Note: the PDK is modified. The flow below ran on IHP SG13G2 with a modified .lib file, in which the cells' delays, pin capacitances and power were randomly rescaled. The results are therefore not those of the original IHP SG13G2. The other PDK files (.lef, .gds, wire RC) are unchanged.

[config.mk]
export PLATFORM = ihp-sg13g2
export DESIGN_NAME = fwd_hazard_unit
export DESIGN_NICKNAME = d
export VERILOG_FILES = /design/src/rtl/fwd_hazard_unit.sv
export SDC_FILE = /design/constraint.sdc
export NUM_CORES = 1
export LEC_CHECK = 0
export ABC_AREA = 1
export BUFFER_PORTS_ARGS = -buffer_cell sg13g2_buf_2
export CAP_MARGIN = 0
export CORE_AREA = 24 24 106 109
export CTS_BUF_LIST = sg13g2_buf_8
export CTS_CLUSTER_SIZE = 7
export DETAILED_ROUTE_END_ITERATION = 8
export DIE_AREA = 0 0 130 133
export GPL_TIMING_DRIVEN = 0
export LIB_FILES = /design/modified/sg13g2_stdcell_typ_1p20V_25C.lib
export MAX_ROUTING_LAYER = Metal4
export PLACE_DENSITY = 0.72
export SETUP_SLACK_MARGIN = 0.5
export SYNTH_ARGS = -nofsm -noshare
export SYNTH_HDL_FRONTEND = slang
export SYNTH_SLANG_ARGS = --single-unit
[constraint.sdc]
create_clock -name clk -period 2.3 [get_ports clk]
set_clock_uncertainty 0.2 [all_clocks]
set_input_delay 0.115 -clock clk [delete_from_list [all_inputs] [get_ports clk]]
set_output_delay 0.115 -clock clk [all_outputs]
set_load 0.02 [all_outputs]
[src/rtl/fwd_hazard_unit.sv]
// fwd_hazard_unit: EX operand forwarding selects and load-use stall control; optional stall counter under FWD_STALL_CNT_EN
module fwd_hazard_unit #(
    parameter int REG_BITS = 5,
    parameter int ZERO_REG = 31
) (
    input  logic                clk,
    input  logic                reset,
    input  logic                hold,
    input  logic                flush,
    input  logic                id_valid,
    input  logic [REG_BITS-1:0] id_rn,
    input  logic [REG_BITS-1:0] id_rm,
    input  logic                id_uses_rn,
    input  logic                id_uses_rm,
    input  logic [REG_BITS-1:0] id_rd,
    input  logic                id_regwrite,
    input  logic                id_memread,
    output logic [1:0]          fwd_a_sel,
    output logic [1:0]          fwd_b_sel,
    output logic                stall,
`ifdef FWD_STALL_CNT_EN
    output logic [31:0]         stall_count,
`endif
    output logic                ex_bubble
);
    localparam logic [REG_BITS-1:0] ZR = REG_BITS'(ZERO_REG);
    logic                ex_valid, ex_uses_rn, ex_uses_rm, ex_regwrite, ex_memread;
    logic [REG_BITS-1:0] ex_rn, ex_rm, ex_rd;
    logic                mem_valid, mem_regwrite, wb_valid, wb_regwrite;
    logic [REG_BITS-1:0] mem_rd, wb_rd;
    logic                mem_a, mem_b, wb_a, wb_b, ex_load, take;

    // Producer matches in MEM/WB for EX sources, and load-use detection against ID
    always_comb begin
        mem_a     = mem_valid && mem_regwrite && mem_rd == ex_rn && ex_rn != ZR;
        mem_b     = mem_valid && mem_regwrite && mem_rd == ex_rm && ex_rm != ZR;
        wb_a      = wb_valid && wb_regwrite && wb_rd == ex_rn && ex_rn != ZR;
        wb_b      = wb_valid && wb_regwrite && wb_rd == ex_rm && ex_rm != ZR;
        fwd_a_sel = !(ex_valid && ex_uses_rn) ? 2'b00 : mem_a ? 2'b10 : wb_a ? 2'b01 : 2'b00;
        fwd_b_sel = !(ex_valid && ex_uses_rm) ? 2'b00 : mem_b ? 2'b10 : wb_b ? 2'b01 : 2'b00;
        ex_load   = ex_valid && ex_memread && ex_regwrite && ex_rd != ZR;
        stall     = id_valid && !flush && ex_load &&
                    ((id_uses_rn && id_rn == ex_rd) || (id_uses_rm && id_rm == ex_rd));
        take      = id_valid && !flush && !stall;
        ex_bubble = !ex_valid;
    end

    // Pipeline shadow registers: shift EX->MEM->WB and load ID (or a bubble) unless frozen
    always_ff @(posedge clk or negedge reset) begin
        if (!reset) begin
            {ex_valid, ex_uses_rn, ex_uses_rm, ex_regwrite, ex_memread} <= '0;
            {ex_rn, ex_rm, ex_rd} <= '0;
            {mem_valid, mem_regwrite, mem_rd} <= '0;
            {wb_valid, wb_regwrite, wb_rd} <= '0;
        end else if (!hold) begin
            wb_valid     <= mem_valid;
            wb_regwrite  <= mem_regwrite;
            wb_rd        <= mem_rd;
            mem_valid    <= ex_valid;
            mem_regwrite <= ex_regwrite;
            mem_rd       <= ex_rd;
            ex_valid     <= take;
            ex_regwrite  <= take && id_regwrite;
            ex_memread   <= take && id_memread;
            ex_uses_rn   <= id_uses_rn;
            ex_uses_rm   <= id_uses_rm;
            ex_rn        <= id_rn;
            ex_rm        <= id_rm;
            ex_rd        <= id_rd;
        end
    end

`ifdef FWD_STALL_CNT_EN
    // Saturating count of cycles that actually inserted a load-use bubble
    always_ff @(posedge clk or negedge reset) begin
        if (!reset)
            stall_count <= '0;
        else if (stall && !hold && stall_count != 32'hFFFF_FFFF)
            stall_count <= stall_count + 32'd1;
    end
`endif
endmodule

[ihp-sg13g2_excerpts/config.mk]
# From ihp-sg13g2/config.mk (excerpt)
# A value set with ?= is a default, which the design's own settings replace.
export DONT_USE_CELLS += \
sg13g2_lgcp_1 \
sg13g2_sighold \
sg13g2_slgcp_1 \
sg13g2_dfrbp_2
export IO_PLACER_V ?= Metal2
export IO_PLACER_H ?= Metal3
export MIN_ROUTING_LAYER    ?= Metal2
export MAX_ROUTING_LAYER    ?= Metal5
[ihp-sg13g2_excerpts/tech.lef]
# From ihp-sg13g2/lef/sg13g2_tech.lef (excerpt)
LAYER Metal2
  TYPE ROUTING ;
  DIRECTION VERTICAL ;
  PITCH 0.48 ;
  WIDTH 0.20 ;
END Metal2
LAYER Metal3
  TYPE ROUTING ;
  DIRECTION HORIZONTAL ;
  PITCH 0.42 ;
  WIDTH 0.20 ;
END Metal3
LAYER Metal4
  TYPE ROUTING ;
  DIRECTION VERTICAL ;
  PITCH 0.48 ;
  WIDTH 0.20 ;
END Metal4
LAYER Metal5
  TYPE ROUTING ;
  DIRECTION HORIZONTAL ;
  PITCH 0.42 ;
  WIDTH 0.20 ;
END Metal5
# From ihp-sg13g2/lef/sg13g2_stdcell.lef (excerpt)
SITE CoreSite
  CLASS CORE ;
  SIZE 0.48 BY 3.78 ;
END CoreSite
[ihp-sg13g2_excerpts/setRC.tcl]
# From ihp-sg13g2/setRC.tcl (excerpt)
# kohm/um and pF/um, for estimates until the routed wires are extracted.
set_layer_rc -layer Metal2 -resistance 2.53519E-03 -capacitance 1.69121E-04
set_layer_rc -layer Metal3 -resistance 1.54329E-03 -capacitance 1.82832E-04
set_layer_rc -layer Metal4 -resistance 6.31424E-04 -capacitance 1.66454E-04
set_layer_rc -layer Metal5 -resistance 6.84051E-04 -capacitance 8.57431E-05
set_wire_rc -signal -resistance 2.07259E-03 -capacitance 1.73072E-04
set_wire_rc -clock -resistance 2.48603E-03 -capacitance 1.44812E-04
[ihp-sg13g2_excerpts/modified/cells.lib]
/* Modified .lib (not the original IHP SG13G2 values) */
/* An excerpt, not the whole library; the values are the modified ones that the flow read. It holds,
   for a selection of cell families, the type with the most instances after synthesis (run 1). Some
   cells of the worst setup path after synthesis (run 1) are included. Some of that path's arcs have
   their delay table, with only the index points near the path's slews and loads. The other tables
   are samples, cut to their first index points. Other cells, attributes and tables are omitted. */
/* /design/modified/sg13g2_stdcell_typ_1p20V_25C.lib (modified) */
library (sg13g2_stdcell_typ_1p20V_25C) {
  delay_model : table_lookup;
  capacitive_load_unit (1,pf);
  leakage_power_unit : "1pW";
  time_unit : "1ns";
  voltage_unit : "1V";
  input_threshold_pct_fall : 50;
  input_threshold_pct_rise : 50;
  nom_voltage : 1.2;
  output_threshold_pct_fall : 50;
  output_threshold_pct_rise : 50;
  slew_lower_threshold_pct_fall : 20;
  slew_lower_threshold_pct_rise : 20;
  slew_upper_threshold_pct_fall : 80;
  slew_upper_threshold_pct_rise : 80;
  power_lut_template (POWER_7x7ds1) {
    variable_1 : input_transition_time;
    variable_2 : total_output_net_capacitance;
  }
  lu_table_template (TIMING_DELAY_7x7ds1) {
    variable_1 : input_net_transition;
    variable_2 : total_output_net_capacitance;
  }
  power_lut_template (passive_POWER_7x1ds1) {
    variable_1 : input_transition_time;
  }
  cell (sg13g2_a21oi_1) {
    area : 9.072;
    cell_leakage_power : 127.069;
    pin (Y) {
      direction : "output";
      function : "!((A1*A2)+B1)";
      timing () {
        related_pin : "A1";
        timing_sense : negative_unate;
        timing_type : combinational;
        cell_rise (TIMING_DELAY_7x7ds1) {
          index_1 ("0.0186, 0.0966");
          index_2 ("0.001, 0.0234");
          values ( \
            "0.0544158, 0.207295", \
            "0.0842714, 0.244948" \
          );
        }
      }
    }
    pin (A1) {
      direction : "input";
      capacitance : 0.00250155;
    }
    pin (A2) {
      direction : "input";
      capacitance : 0.00253108;
    }
    pin (B1) {
      direction : "input";
      capacitance : 0.00238898;
    }
  }
  cell (sg13g2_buf_2) {
    area : 9.072;
    cell_leakage_power : 163.391;
    pin (X) {
      direction : "output";
      function : "A";
      timing () {
        related_pin : "A";
        timing_sense : positive_unate;
        timing_type : combinational;
        cell_rise (TIMING_DELAY_7x7ds1) {
          index_1 ("0.0186, 0.0966");
          index_2 ("0.001, 0.0468, 0.078");
          values ( \
            "0.0925127, 0.208233, 0.280446", \
            "0.154289, 0.271793, 0.343926" \
          );
        }
      }
    }
    pin (A) {
      direction : "input";
      capacitance : 0.00222637;
    }
  }
  cell (sg13g2_dfrbpq_1) {
    area : 48.9888;
    cell_leakage_power : 648.355;
    pin (Q) {
      direction : "output";
      function : "IQ";
      timing () {
        related_pin : "CLK";
        timing_sense : non_unate;
        timing_type : rising_edge;
        cell_rise (TIMING_DELAY_7x7ds1) {
          index_1 ("0.0186, 0.0966, 0.174");
          index_2 ("0.001, 0.0234");
          values ( \
            "0.173506, 0.245927", \
            "0.21521, 0.288269", \
            "0.243703, 0.316628" \
          );
        }
      }
    }
    pin (CLK) {
      direction : "input";
      capacitance : 0.00315744;
      internal_power () {
        rise_power (passive_POWER_7x1ds1) {
          index_1 ("0.0186, 0.0966");
          values ( \
            "0.0106049, 0.0102341" \
          );
        }
      }
    }
    pin (D) {
      direction : "input";
      capacitance : 0.00161837;
    }
    pin (RESET_B) {
      direction : "input";
      capacitance : 0.00579879;
    }
    ff (IQ,IQN) {
      clear : "RESET_B'";
      clocked_on : "CLK";
      next_state : "D";
    }
  }
  cell (sg13g2_inv_1) {
    area : 5.4432;
    cell_leakage_power : 80.0141;
    pin (Y) {
      direction : "output";
      function : "!(A)";
    }
    pin (A) {
      direction : "input";
      capacitance : 0.00266673;
    }
  }
  cell (sg13g2_inv_4) {
    area : 10.8864;
    pin (Y) {
      direction : "output";
      function : "!(A)";
      timing () {
        related_pin : "A";
        timing_sense : negative_unate;
        timing_type : combinational;
        cell_fall (TIMING_DELAY_7x7ds1) {
          index_1 ("0.0186, 0.0966");
          index_2 ("0.001, 0.0936");
          values ( \
            "0.0286257, 0.126921", \
            "0.0562853, 0.207112" \
          );
        }
      }
    }
    pin (A) {
      direction : "input";
      capacitance : 0.0104356;
    }
  }
  cell (sg13g2_mux2_1) {
    area : 18.144;
    cell_leakage_power : 305.46;
    pin (X) {
      direction : "output";
      function : "(!S*A0)+(S*A1)";
      timing () {
        related_pin : "A0";
        timing_sense : positive_unate;
        timing_type : combinational;
        cell_rise (TIMING_DELAY_7x7ds1) {
          index_1 ("0.0186, 0.0966");
          index_2 ("0.001, 0.0234");
          values ( \
            "0.132974, 0.251837", \
            "0.192748, 0.312171" \
          );
        }
      }
    }
    pin (A0) {
      direction : "input";
      capacitance : 0.00272494;
    }
    pin (A1) {
      direction : "input";
      capacitance : 0.00282692;
    }
    pin (S) {
      direction : "input";
      capacitance : 0.0049493;
    }
  }
  cell (sg13g2_nand2_1) {
    area : 7.2576;
    cell_leakage_power : 68.2463;
    pin (Y) {
      direction : "output";
      function : "!(A*B)";
      timing () {
        related_pin : "A";
        timing_sense : negative_unate;
        timing_type : combinational;
        cell_rise (TIMING_DELAY_7x7ds1) {
          index_1 ("0.0186, 0.0966, 0.174");
          index_2 ("0.001, 0.0234");
          values ( \
            "0.0236267, 0.0903347", \
            "0.0454538, 0.134694", \
            "0.0563465, 0.16984" \
          );
        }
      }
      internal_power () {
        related_pin : "B";
        rise_power (POWER_7x7ds1) {
          index_1 ("0.0186, 0.0966");
          index_2 ("0.001, 0.0234, 0.039");
          values ( \
            "0.00268541, 0.00288852, 0.00285454", \
            "0.0024754, 0.00270112, 0.00270827" \
          );
        }
      }
    }
    pin (A) {
      direction : "input";
      capacitance : 0.00251076;
    }
    pin (B) {
      direction : "input";
      capacitance : 0.00259096;
    }
  }
  cell (sg13g2_nor2_1) {
    area : 7.2576;
    cell_leakage_power : 93.7036;
    pin (Y) {
      direction : "output";
      function : "!(A+B)";
      internal_power () {
        related_pin : "B";
        rise_power (POWER_7x7ds1) {
          index_1 ("0.0186, 0.0966");
          index_2 ("0.001, 0.0234");
          values ( \
            "0.00251203, 0.00298187", \
            "0.00241821, 0.00269703" \
          );
        }
      }
    }
    pin (A) {
      direction : "input";
      capacitance : 0.00243254;
    }
    pin (B) {
      direction : "input";
      capacitance : 0.00233525;
    }
  }
  cell (sg13g2_nor4_2) {
    area : 21.7728;
    pin (Y) {
      direction : "output";
      function : "!(A+B+C+D)";
      timing () {
        related_pin : "D";
        timing_sense : negative_unate;
        timing_type : combinational;
        cell_rise (TIMING_DELAY_7x7ds1) {
          index_1 ("0.0186, 0.0966");
          index_2 ("0.001, 0.0468");
          values ( \
            "0.0877949, 0.479279", \
            "0.122017, 0.515399" \
          );
        }
      }
    }
    pin (A) {
      direction : "input";
      capacitance : 0.0046071;
    }
    pin (B) {
      direction : "input";
      capacitance : 0.00457373;
    }
    pin (C) {
      direction : "input";
      capacitance : 0.00453765;
    }
    pin (D) {
      direction : "input";
      capacitance : 0.00442718;
    }
  }
  cell (sg13g2_o21ai_1) {
    area : 9.072;
    cell_leakage_power : 88.648;
    pin (Y) {
      direction : "output";
      function : "!((A1+A2)*B1)";
      timing () {
        related_pin : "A1";
        timing_sense : negative_unate;
        timing_type : combinational;
        cell_rise (TIMING_DELAY_7x7ds1) {
          index_1 ("0.0186, 0.0966");
          index_2 ("0.001, 0.0234");
          values ( \
            "0.120983, 0.404765", \
            "0.17258, 0.463418" \
          );
        }
      }
    }
    pin (A1) {
      direction : "input";
      capacitance : 0.00354013;
    }
    pin (A2) {
      direction : "input";
      capacitance : 0.00350763;
    }
    pin (B1) {
      direction : "input";
      capacitance : 0.00337011;
    }
  }
  cell (sg13g2_or2_1) {
    area : 9.072;
    cell_leakage_power : 125.236;
    pin (X) {
      direction : "output";
      function : "(A+B)";
      timing () {
        related_pin : "B";
        timing_sense : positive_unate;
        timing_type : combinational;
        cell_fall (TIMING_DELAY_7x7ds1) {
          index_1 ("0.0186, 0.0966");
          index_2 ("0.001, 0.0234");
          values ( \
            "0.10408, 0.182462", \
            "0.142752, 0.222181" \
          );
        }
      }
    }
    pin (A) {
      direction : "input";
      capacitance : 0.00266625;
    }
    pin (B) {
      direction : "input";
      capacitance : 0.00248089;
    }
  }
  cell (sg13g2_xor2_1) {
    area : 14.5152;
    cell_leakage_power : 234.718;
    pin (X) {
      direction : "output";
      function : "(A^B)";
      timing () {
        related_pin : "A";
        timing_sense : non_unate;
        timing_type : combinational;
        cell_rise (TIMING_DELAY_7x7ds1) {
          index_1 ("0.0186, 0.0966");
          index_2 ("0.001, 0.0234, 0.039");
          values ( \
            "0.0698842, 0.226894, 0.334429", \
            "0.103934, 0.266283, 0.374168" \
          );
        }
      }
    }
    pin (A) {
      direction : "input";
      capacitance : 0.00597508;
    }
    pin (B) {
      direction : "input";
      capacitance : 0.00534103;
    }
  }
}
# results with the modified .lib
### Use of the excerpt's cells after synthesis (run 1)

Cells by type
* nand2_1: number 39, area 283.0 µm²
* nor2_1: number 38, area 275.8 µm²
* dfrbpq_1: number 34, area 1665.6 µm²
* a21oi_1: number 27, area 244.9 µm²
* xor2_1: number 10, area 145.2 µm²
* inv_1: number 9, area 49.0 µm²
* inv_4: number 7, area 76.2 µm²
* mux2_1: number 5, area 90.7 µm²
* o21ai_1: number 4, area 36.3 µm²
* buf_2: number 3, area 27.2 µm²
* nor4_2: number 2, area 43.5 µm²
* or2_1: number 1, area 9.1 µm²
* other types (13): number 51, area 596.9 µm²
* all cells: number 230, area 3543.5 µm²

### Slew, load and delay along the worst setup path after synthesis (run 1)

No wires, ideal clock.

* path kind: register -> output
* clock arrival at the launching flip-flop: 0.0000 ns

Arcs
* dfrbpq_1: arc CLK -> Q, edges rise -> rise, slew at the input 0.0000 ns, fanout 4, output load 0.0184 pF, cell delay 0.2198 ns
* inv_4: arc A -> Y, edges rise -> fall, slew at the input 0.0933 ns, fanout 3, output load 0.0075 pF, cell delay 0.0655 ns
* nand2_1: arc A -> Y, edges fall -> rise, slew at the input 0.0431 ns, fanout 1, output load 0.0027 pF, cell delay 0.0361 ns
* nand4_1: arc B -> Y, edges rise -> fall, slew at the input 0.0333 ns, fanout 1, output load 0.0024 pF, cell delay 0.0910 ns
* or2_1: arc B -> X, edges fall -> fall, slew at the input 0.0705 ns, fanout 2, output load 0.0086 pF, cell delay 0.1566 ns
* nor4_2: arc D -> Y, edges fall -> rise, slew at the input 0.0543 ns, fanout 1, output load 0.0200 pF, cell delay 0.2662 ns

* arrival time: 0.8352 ns
* required time: 1.9850 ns
* setup slack: 1.1498 ns

# results with the modified .lib
==> flow_metrics.env, run 1 <==
export IMPL_drt_iter0_drc=78
export IMPL_tns_ns=0
export IMPL_switchingPower_w=0.000307
export IMPL_hp_start="flush"
export IMPL_numClockSinks=34
export IMPL_syn_area_mm2=0.00354
export IMPL_start_util_pct=54.7
export IMPL_syn_area_per_cell_um2=15.4
export IMPL_globalRouteTotalUtil_pct=8.53
export IMPL_clockPowerShare_pct=32.8
export IMPL_hold_depth=5
export IMPL_p_leak_nw=185
export IMPL_nets=328
export IMPL_slew_violations=0
export IMPL_hold_path_class="in -> reg"
export IMPL_p_per_area_mw_per_mm2=345
export IMPL_regToRegStartpoint="ex_rd[2]$_DFFE_PN0N_"
export IMPL_insertedDiodeCount=0
export IMPL_fin_crit_ns=1.70
export IMPL_drc_errors=0
export IMPL_dr_pass1_iters=4
export IMPL_reg2regPathDepth=6
export IMPL_cp_arrival_ns=1.38
export IMPL_io_pins=30
export IMPL_r2r_setup_slack_ns=0.92
export IMPL_synth_top_cell_area_share_pct=47.0
export IMPL_die_h_um=133
export IMPL_antenna_found_initial=0
export IMPL_gp_congestion=0.593
export IMPL_multi_input_comb_area_mm2=0.00157
export IMPL_metal4_usage_pct=0
export IMPL_switching_share_pct=19.4
export IMPL_hpwlAfterDp_um=5570
export IMPL_fp_dieW_um=130
export IMPL_seq_area_mm2=0.00167
export IMPL_synthCells=230
export IMPL_power_internal_w=0.00128
export IMPL_root_buffer="buf_8"
export IMPL_clkTransAtPathRegs_ns=0.05
export IMPL_cts_path_max_buffers=2
export IMPL_status="completed"
export IMPL_grt_metal2_usage_pct=15.3
export IMPL_postCtsSetupRepairBufs=0
export IMPL_rsz0062_at_grt="false"
export IMPL_place_inst=269
export IMPL_vias=1754
export IMPL_timing_final_crit_share_pct=73.9
export IMPL_grt_util_metal3_pct=9.85
export IMPL_cts_buffers=9
export IMPL_finalHoldViolCount=0
export IMPL_synth_area_leaders="dfrbpq_1, nand2_1, nor2_1, a21oi_1, xor2_1"
export IMPL_ys_seq_elements=34
export IMPL_clock_latency_ns=0.29
export IMPL_synth_most_common_cell="nand2_1"
export IMPL_htree_levels=3
export IMPL_grt_pass1_wl_um=11900
export IMPL_fin_cells=308
export IMPL_power_frac_comb_pct=13.5
export IMPL_worst_ep_required_time_ns=1.99
export IMPL_tightest_slew_ns=0.451
export IMPL_vias_per_cell=5.69
export IMPL_min_to="ex_regwrite$_DFFE_PN0N_"
export IMPL_relSlewSlack_pct=82.0
export IMPL_synth_common_cells="nand2_1, nor2_1, dfrbpq_1"
export IMPL_n_tap_cell=0
export IMPL_grt_max_degree=9
export IMPL_drv_fanout=0
export IMPL_seq_area_frac_synth_pct=47.0
export IMPL_nFillCells=309
export IMPL_crit_path_max_fanout=4
export IMPL_yosys_warnings=1
export IMPL_synth_nets=254
export IMPL_routed_wl_um=7310
export IMPL_ant_nets=0
export IMPL_rows=21
export IMPL_overflow=0
export IMPL_worstReg2RegEnd="ex_memread$_DFFE_PN0N_"
export IMPL_synth_top_flop_cell="dfrbpq_1"
export IMPL_endpoint_kind="output pin"
export IMPL_criticalPathCategory="in -> out"
export IMPL_drt_wirelength_per_cell_um=23.7
export IMPL_drv_cap=0
export IMPL_max_freq_mhz=589
export IMPL_pwr_share_seq_pct=53.6
export IMPL_grt_pass1_vias=1867
export IMPL_netlist_cell_type_count=25
export IMPL_drive_gt1_share_pct=24.7
export IMPL_grt_busiest_layer="Metal2"
export IMPL_critical_path_startpoint_type="input pin"
export IMPL_core_area_mm2=0.00648
export IMPL_cts_tree="built"
export IMPL_synth_area_leader_cell="dfrbpq_1"
export IMPL_dieArea_mm2=0.0173
export IMPL_syn2layout_area_growth_pct=29.3
export IMPL_ir_drop_mv=3.26
export IMPL_io_buffers=28
export IMPL_setup_viol=0
[metrics by stage]
stage / setup WS (ns) / cell area (µm²) / util, % / hold WS [ns] / total power [W]
floorplan: 1.15 / 3540 / - / 0.0227 / 0.000972
global placement: 0.882 / 3800 / 58.6 / 0.100 / 0.00103
detailed placement: 0.428 / 3880 / 59.9 / 0.123 / 0.00104
CTS: 0.552 / 4510 / 69.7 / -0.00357 / 0.00158
global route: 0.503 / 4580 / 70.8 / 0.0429 / 0.00164
finish: 0.601 / 4580 / 70.8 / 0.0160 / 0.00158
[cells in the final DEF, fill, tap and decap left out, types with 5 or more instances in the layout]
| master | synthesis | routed |
|---|---|---|
| buf_2 | 3 | 28 |
| a21oi_1 | 27 | 27 |
| nand2_2 | 5 | 6 |
| buf_8 | 1 | 13 |
| inv_2 | 8 | 9 |
| xor2_1 | 10 | 10 |
| nand2_1 | 39 | 38 |
| dfrbpq_1 | 34 | 33 |
| mux2_1 | 5 | 5 |
| dlygate4sd3_1 | 0 | 24 |
| buf_1 | 0 | 11 |
| nand2b_1 | 7 | 7 |
| nand3_1 | 11 | 11 |
| inv_4 | 7 | 7 |
| inv_1 | 9 | 14 |
| nor2_1 | 38 | 38 |
[area by class of cell]
class                      count  share of cell area (%)
sequential                    34                    36.4
timing repair buffer          63                    16.8
clock inverter                 6                   0.713
inverter                      24                    4.04
buffer                         6                    3.09
clock buffer                   9                    4.63
multi-input combinational    166                    34.4
[how the worst max path moves through the flow]
| stage | slack (ns) | startpoint | end |
|---|---|---|---|
| after floorplan | 1.15 | mem_rd[0]$_DFFE_PN0N_ | fwd_b_sel[1] |
| after global placement | 0.88 | reset | wb_rd[3]$_DFFE_PN0N_ |
| after detailed placement | 0.43 | hold | ex_rn[2]$_DFFE_PN0N_ |
| after CTS | 0.55 | id_valid | stall |
| after global routing | 0.50 | mem_rd[2]$_DFFE_PN0N_ | fwd_b_sel[1] |
| final | 0.60 | id_valid | stall |
[state kept, by name, summed over array words and instances, names as in the netlist]
signal and cells:
mem_valid 1, ex_rd 5, wb_rd 5, wb_valid 1, wb_regwrite 1, ex_valid 1, mem_rd 5, ex_memread 1
mem_regwrite 1, ex_regwrite 1, ex_rm 5, ex_uses_rm 1, ex_rn 5, ex_uses_rn 1
[cell families (layout without fill, tap and decap cells)]
family / after synthesis / in the layout / synth area share (%)
simple gates: 118 / 118 / 28.4
xor+xnor: 12 / 12 / 4.92
buf+inv: 30 / 108 / 9.17
mux: 5 / 5 / 2.56
compound gates: 31 / 31 / 7.94
flops: 34 / 34 / 47.0
[critical path: stages]
cell           delay (ns)
dlygate4sd3_1        0.57
buf_2                0.13
nand2b_1             0.08
nor3_2               0.15
nand2_2              0.11
inv_2                0.08
buf_8                0.14
[power groups by stage]
stage / combinational (W) / sequential [W] / clock, W
finish: 0.000214 / 0.000849 / 0.000520
global route: 0.000236 / 0.000855 / 0.000547
CTS: 0.000210 / 0.000848 / 0.000523
detailed placement: 0.000182 / 0.000857 / 0
global placement: 0.000173 / 0.000857 / 0
floorplan: 0.000127 / 0.000845 / 0
[layer usage]
layer / vias up / wire [µm]
Metal5: - / 0
Metal4: 0 / 84
Metal3: 18 / 3440
Metal2: 809 / 3780
Metal1: 927 / -
[repair_timing]
item                       CTS  global route
hold endpoints to repair    27             0
resized for setup            0             8
hold buffers                24             0
setup endpoints to repair    0             5
Note: power is estimated with default switching activity, not from simulation.
==> inputs of run 2 (changes only) <==
Settings changed: CORE_AREA 24 24 106 109 to 24 24 107 110, DIE_AREA 0 0 130 133 to 0 0 131 134, PLACE_DENSITY 0.72 to 0.74.
Clock period 2.3 ns to 1.4 ns, I/O delays scaled along.
# results with the modified .lib
==> flow_metrics.env, run 2 (same netlist as run 1, synthesis figures left out) <==
export IMPL_status="finished with violations"
export IMPL_violations="hold timing, setup timing"
export IMPL_place_area_mm2=0.00390
export IMPL_drc_errors=0
export IMPL_grt_util_metal3_pct=9.55
export IMPL_dieArea_mm2=0.0176
export IMPL_slew_violations=0
export IMPL_start_util_pct=51.6
export IMPL_drt_iter0_drc=110
export IMPL_root_buffer="buf_8"
export IMPL_fin_util_pct=68.9
export IMPL_drive_gt1_share_pct=42.1
export IMPL_grt_max_degree=9
export IMPL_dr_pass1_iters=4
export IMPL_clkTransAtPathRegs_ns=0.05
export IMPL_vias_per_cell=5.78
export IMPL_tns_ns=-0.991
export IMPL_relSlewSlack_pct=92.9
export IMPL_cp_arrival_ns=1.61
export IMPL_power_w=0.00266
export IMPL_globalRouteTotalUtil_pct=8.78
export IMPL_layout_common_cells="nand2_1, nor2_1, buf_2"
export IMPL_fp_dieW_um=131
export IMPL_fin_crit_ns=1.65
export IMPL_antenna_found_initial=0
export IMPL_insertedDiodeCount=0
export IMPL_numClockSinks=34
export IMPL_final_area_mm2=0.00473
export IMPL_routed_wl_um=7680
export IMPL_core_area_mm2=0.00687
export IMPL_tightest_slew_ns=0.177
export IMPL_cts_tree="built"
export IMPL_rows=22
export IMPL_syn2layout_area_growth_pct=33.5
export IMPL_io_buffers=28
export IMPL_ir_drop_mv=6.48
export IMPL_drv_cap=0
export IMPL_layout_setup_ws_ns=-0.253
export IMPL_grt_busiest_layer="Metal2"
export IMPL_worst_ep_required_time_ns=1.36
export IMPL_grt_pass1_vias=1896
export IMPL_holdWs_ns=-0.216
export IMPL_metal4_usage_pct=0.534
export IMPL_timing_final_crit_share_pct=118
export IMPL_hpwlAfterDp_um=5570
export IMPL_critical_path_startpoint_type="flip-flop"
export IMPL_io_pins=30
export IMPL_layout_commonest_cell="nand2_1"
export IMPL_ant_nets=0
export IMPL_nets=330
export IMPL_n_tap_cell=0
export IMPL_cts_buffers=9
export IMPL_p_per_area_mw_per_mm2=563
export IMPL_max_freq_mhz=605
export IMPL_r2r_setup_slack_ns=-0.25
export IMPL_cts_path_max_buffers=2
export IMPL_crit_path_max_fanout=4
export IMPL_criticalPathCategory="reg -> reg"
export IMPL_clock_latency_ns=0.30
export IMPL_drv_fanout=0
export IMPL_vias=1798
export IMPL_gp_congestion=0.596
export IMPL_hold_path_class="in -> reg"
export IMPL_p_leak_nw=212
export IMPL_rsz0062_at_grt="true"
export IMPL_htree_levels=3
export IMPL_dp_slack_ns=-0.619
export IMPL_grt_pass1_wl_um=11900
export IMPL_grt_metal2_usage_pct=16.0
export IMPL_finalHoldViolCount=20
export IMPL_die_h_um=134
export IMPL_setup_viol=6
export IMPL_overflow=0
export IMPL_endpoint_kind="flip-flop"
export IMPL_drt_wirelength_per_cell_um=24.7
run 2: changes by cell type in the layout (fill, tap and decap cells not counted), sizes merged:
cell,delta
inv,+1
dlygate4sd3,-24
buf,+26
run 2: where the power goes:
group	total, W	internal, W	switching (W)
registers	0.00142	0.00134	0.0000746
logic	0.000393	0.000223	0.000169
clock network	0.000854	0.000568	0.000286
total	0.00266	0.00213	0.000530
run 2: critical path: stages (launching register included):
cell and delay (ns):
dfrbpq_2 0.24, inv_4 0.06, buf_1 0.11, buf_1 0.11
buf_1 0.11, buf_1 0.12, buf_1 0.12, buf_1 0.12
buf_1 0.11, buf_1 0.14, a21oi_2 0.08
run 2: final cells by class:
| type | count | area, µm² |
|---|---|---|
| multi-input combinational | 166 | 1650 |
| fill | 320 | 2130 |
| timing repair buffer | 65 | 753 |
| sequential | 34 | 1700 |
| buffer | 6 | 142 |
| clock inverter | 7 | 38.1 |
| inverter | 24 | 232 |
| clock buffer | 9 | 212 |
run 2: worst paths after layout:
kind | endpoint | start | cells past startpoint
max | ex_rn[0]$_DFFE_PN0N_ | ex_rn[0]$_DFFE_PN0N_ | 10
min | ex_regwrite$_DFFE_PN0N_ | id_regwrite | 3
max reg2reg | ex_rn[0]$_DFFE_PN0N_ | ex_rn[0]$_DFFE_PN0N_ | 10
min reg2reg | ex_memread$_DFFE_PN0N_ | ex_memread$_DFFE_PN0N_ | 2
max in group asynchronous | ex_rm[3]$_DFFE_PN0N_ | reset | 4
min in group asynchronous | wb_rd[4]$_DFFE_PN0N_ | reset | 2
run 2: timing repair:
item | CTS | global route
gates resized for setup | 52 | 30
endpoints found under the hold margin | 20 | 20
setup endpoints to repair | 69 | 25
setup buffers | 20 | 6
pin swaps | 8 | 8
cloned | 0 | 0
run 2: per-layer routing:
metal   vias up  wire length (µm)
Metal5        -                 0
Metal4        0               333
Metal3       67              3310
Metal2      801              4030
Metal1      930                 -
run 2: stage by stage:
stage | instances | hold WS (ns)
finish | 311 | -0.216
global route | 311 | -0.231
CTS | 305 | -0.226
detailed placement | 269 | 0.0934
global placement | 258 | 0.0874
floorplan | 230 | -0.0223
==> inputs of run 3 (changes only) <==
Settings changed: BUFFER_PORTS_ARGS -buffer_cell sg13g2_buf_2 to not set, CORE_AREA 24 24 107 110 to 24 24 106 109, DIE_AREA 0 0 131 134 to 0 0 130 133, DONT_BUFFER_PORTS set to 1, PLACE_DENSITY 0.74 to 0.7.
# results with the modified .lib
==> flow_metrics.env, run 3 (same netlist as run 1, synthesis figures left out) <==
export IMPL_status="finished with violations"
export IMPL_violations="hold timing, setup timing"
export IMPL_layout_common_cells="nand2_1, nor2_1, a21oi_1"
export IMPL_path_buf_inv=2
export IMPL_hpwlAfterDp_um=5100
export IMPL_cts_tree="built"
export IMPL_grt_max_degree=35
export IMPL_grt_pass1_wl_um=11300
export IMPL_rows=21
export IMPL_reg2regPathDepth=8
export IMPL_start_util_pct=54.7
export IMPL_setup_viol=4
export IMPL_p_leak_nw=202
export IMPL_max_freq_mhz=638
export IMPL_wirelength_metal2_um=3810
export IMPL_cp_arrival_ns=1.30
export IMPL_drt_wirelength_per_cell_um=25.6
export IMPL_routed_wl_metal3_um=3260
export IMPL_layout_setup_ws_ns=-0.168
export IMPL_rsz0062_at_grt="true"
export IMPL_die_h_um=133
export IMPL_hold_path_class="in -> async"
export IMPL_cts_path_max_buffers=2
export IMPL_grt_pass1_vias=1764
export IMPL_worstReg2RegEnd="ex_regwrite$_DFFE_PN0N_"
export IMPL_cts_buffers=9
export IMPL_routed_wl_um=7150
export IMPL_endpoint_kind="output pin"
export IMPL_fin_util_pct=67.1
export IMPL_htree_levels=3
export IMPL_dp_slack_ns=-0.423
export IMPL_holdWs_ns=-0.314
export IMPL_relSlewSlack_pct=84.7
export IMPL_n_tap_cell=0
export IMPL_worst_ep_required_time_ns=1.13
export IMPL_drive_gt1_share_pct=30.5
export IMPL_dieArea_mm2=0.0173
export IMPL_drt_iter0_drc=137
export IMPL_vias=1628
export IMPL_syn2layout_area_growth_pct=22.7
export IMPL_crit_chain="inv_4 -> nand2_1 -> nand4_1 -> or2_1 -> buf_1 -> nor3_2 -> nor2_2"
export IMPL_fin_crit_ns=1.57
export IMPL_gp_congestion=0.598
export IMPL_nFillCells=322
export IMPL_io_pins=30
export IMPL_criticalPathCategory="reg -> out"
export IMPL_timing_final_crit_share_pct=112
export IMPL_nets=298
export IMPL_layout_commonest_cell="nand2_1"
export IMPL_critical_path_startpoint_type="flip-flop"
export IMPL_r2r_setup_slack_ns=0.06
export IMPL_drv_cap=0
export IMPL_ir_drop_mv=5.76
export IMPL_ant_nets=0
export IMPL_crit_family="simple AND/OR/NAND/NOR gates"
export IMPL_clkTransAtPathRegs_ns=0.05
export IMPL_antenna_found_initial=0
export IMPL_crit_path_max_fanout=3
export IMPL_tightest_slew_ns=0.384
export IMPL_clock_latency_ns=0.29
export IMPL_hold_buffers=13
export IMPL_drc_errors=0
export IMPL_root_buffer="buf_8"
export IMPL_regToRegStartpoint="ex_rd[2]$_DFFE_PN0N_"
export IMPL_core_area_mm2=0.00648
export IMPL_finalHoldViolCount=49
export IMPL_crit_cells=7
export IMPL_dr_pass1_iters=4
export IMPL_drv_fanout=0
export IMPL_numClockSinks=34
export IMPL_fp_dieW_um=130
export IMPL_overflow=0
export IMPL_slew_violations=0
export IMPL_dr_wl_metal4_um=81
export IMPL_crit_slowest_cell="dfrbpq_2"
export IMPL_vias_per_cell=5.84
export IMPL_crit_end="fwd_b_sel[0]"
export IMPL_cp_startpoint="mem_rd[0]$_DFFE_PN0N_"
export IMPL_io_buffers=0
export IMPL_p_per_area_mw_per_mm2=597
export IMPL_globalRouteTotalUtil_pct=8.16
export IMPL_slowest_delay_ns=0.23
export IMPL_insertedDiodeCount=0
## run 3: cell types whose count changed in the layout (fill, tap and decap cells not counted), sizes merged
cell	before	now
buf	80	35
dlygate4sd3	0	13
## run 3: metrics by stage
step                      power, W  area (µm²)  instances  setup TNS, ns
after floorplan            0.00160        3570        230              0
after global placement     0.00166        3570        230              0
after detailed placement   0.00167        3610        236          -3.81
after CTS                  0.00258        4270        275         -0.653
after global routing       0.00268        4350        279          -1.04
final                      0.00260        4350        279         -0.586
## run 3: worst min-delay path by stage
stage,start,endpoint,slack [ns],depth (start not counted)
finish,reset,ex_rd[1]$_DFFE_PN0N_,-0.31,0
global route,reset,ex_rd[1]$_DFFE_PN0N_,-0.33,0
CTS,reset,ex_memread$_DFFE_PN0N_,-0.31,0
detailed placement,id_memread,ex_memread$_DFFE_PN0N_,-0.02,2
global placement,id_regwrite,ex_regwrite$_DFFE_PN0N_,-0.02,2
floorplan,reset,ex_memread$_DFFE_PN0N_,-0.02,0
## run 3: area by class of cell
| type | instances | area (µm²) | area share, % |
|---|---|---|---|
| clock inverter | 7 | 38.1 | 0.876 |
| timing repair buffer | 33 | 430 | 9.89 |
| sequential | 34 | 1690 | 38.9 |
| clock buffer | 9 | 212 | 4.88 |
| inverter | 24 | 205 | 4.71 |
| buffer | 6 | 142 | 3.25 |
| multi-input combinational | 166 | 1630 | 37.5 |
## run 3: what timing repair did
action / 4_1_cts / 5_1_grt
resized for setup: 28 / 13
setup endpoints to repair: 33 / 12
pin swaps: 11 / 17
hold endpoints to repair: 60 / 49
setup buffers: 10 / 4
## run 3: per-layer routing
| metal | track usage, % | up-vias | share of wire (%) |
|---|---|---|---|
| Metal1 | - | 864 | - |
| Metal3 | 8.95 | 20 | 46 |
| Metal5 | - | - | 0 |
| Metal2 | 15.3 | 744 | 53 |
| Metal4 | 0 | 0 | 1.1 |
## run 3: where the power goes
group          switching [W]  internal, W
Combinational       0.000138     0.000193
Clock               0.000293     0.000568
Sequential         0.0000672      0.00134
Total               0.000498      0.00210
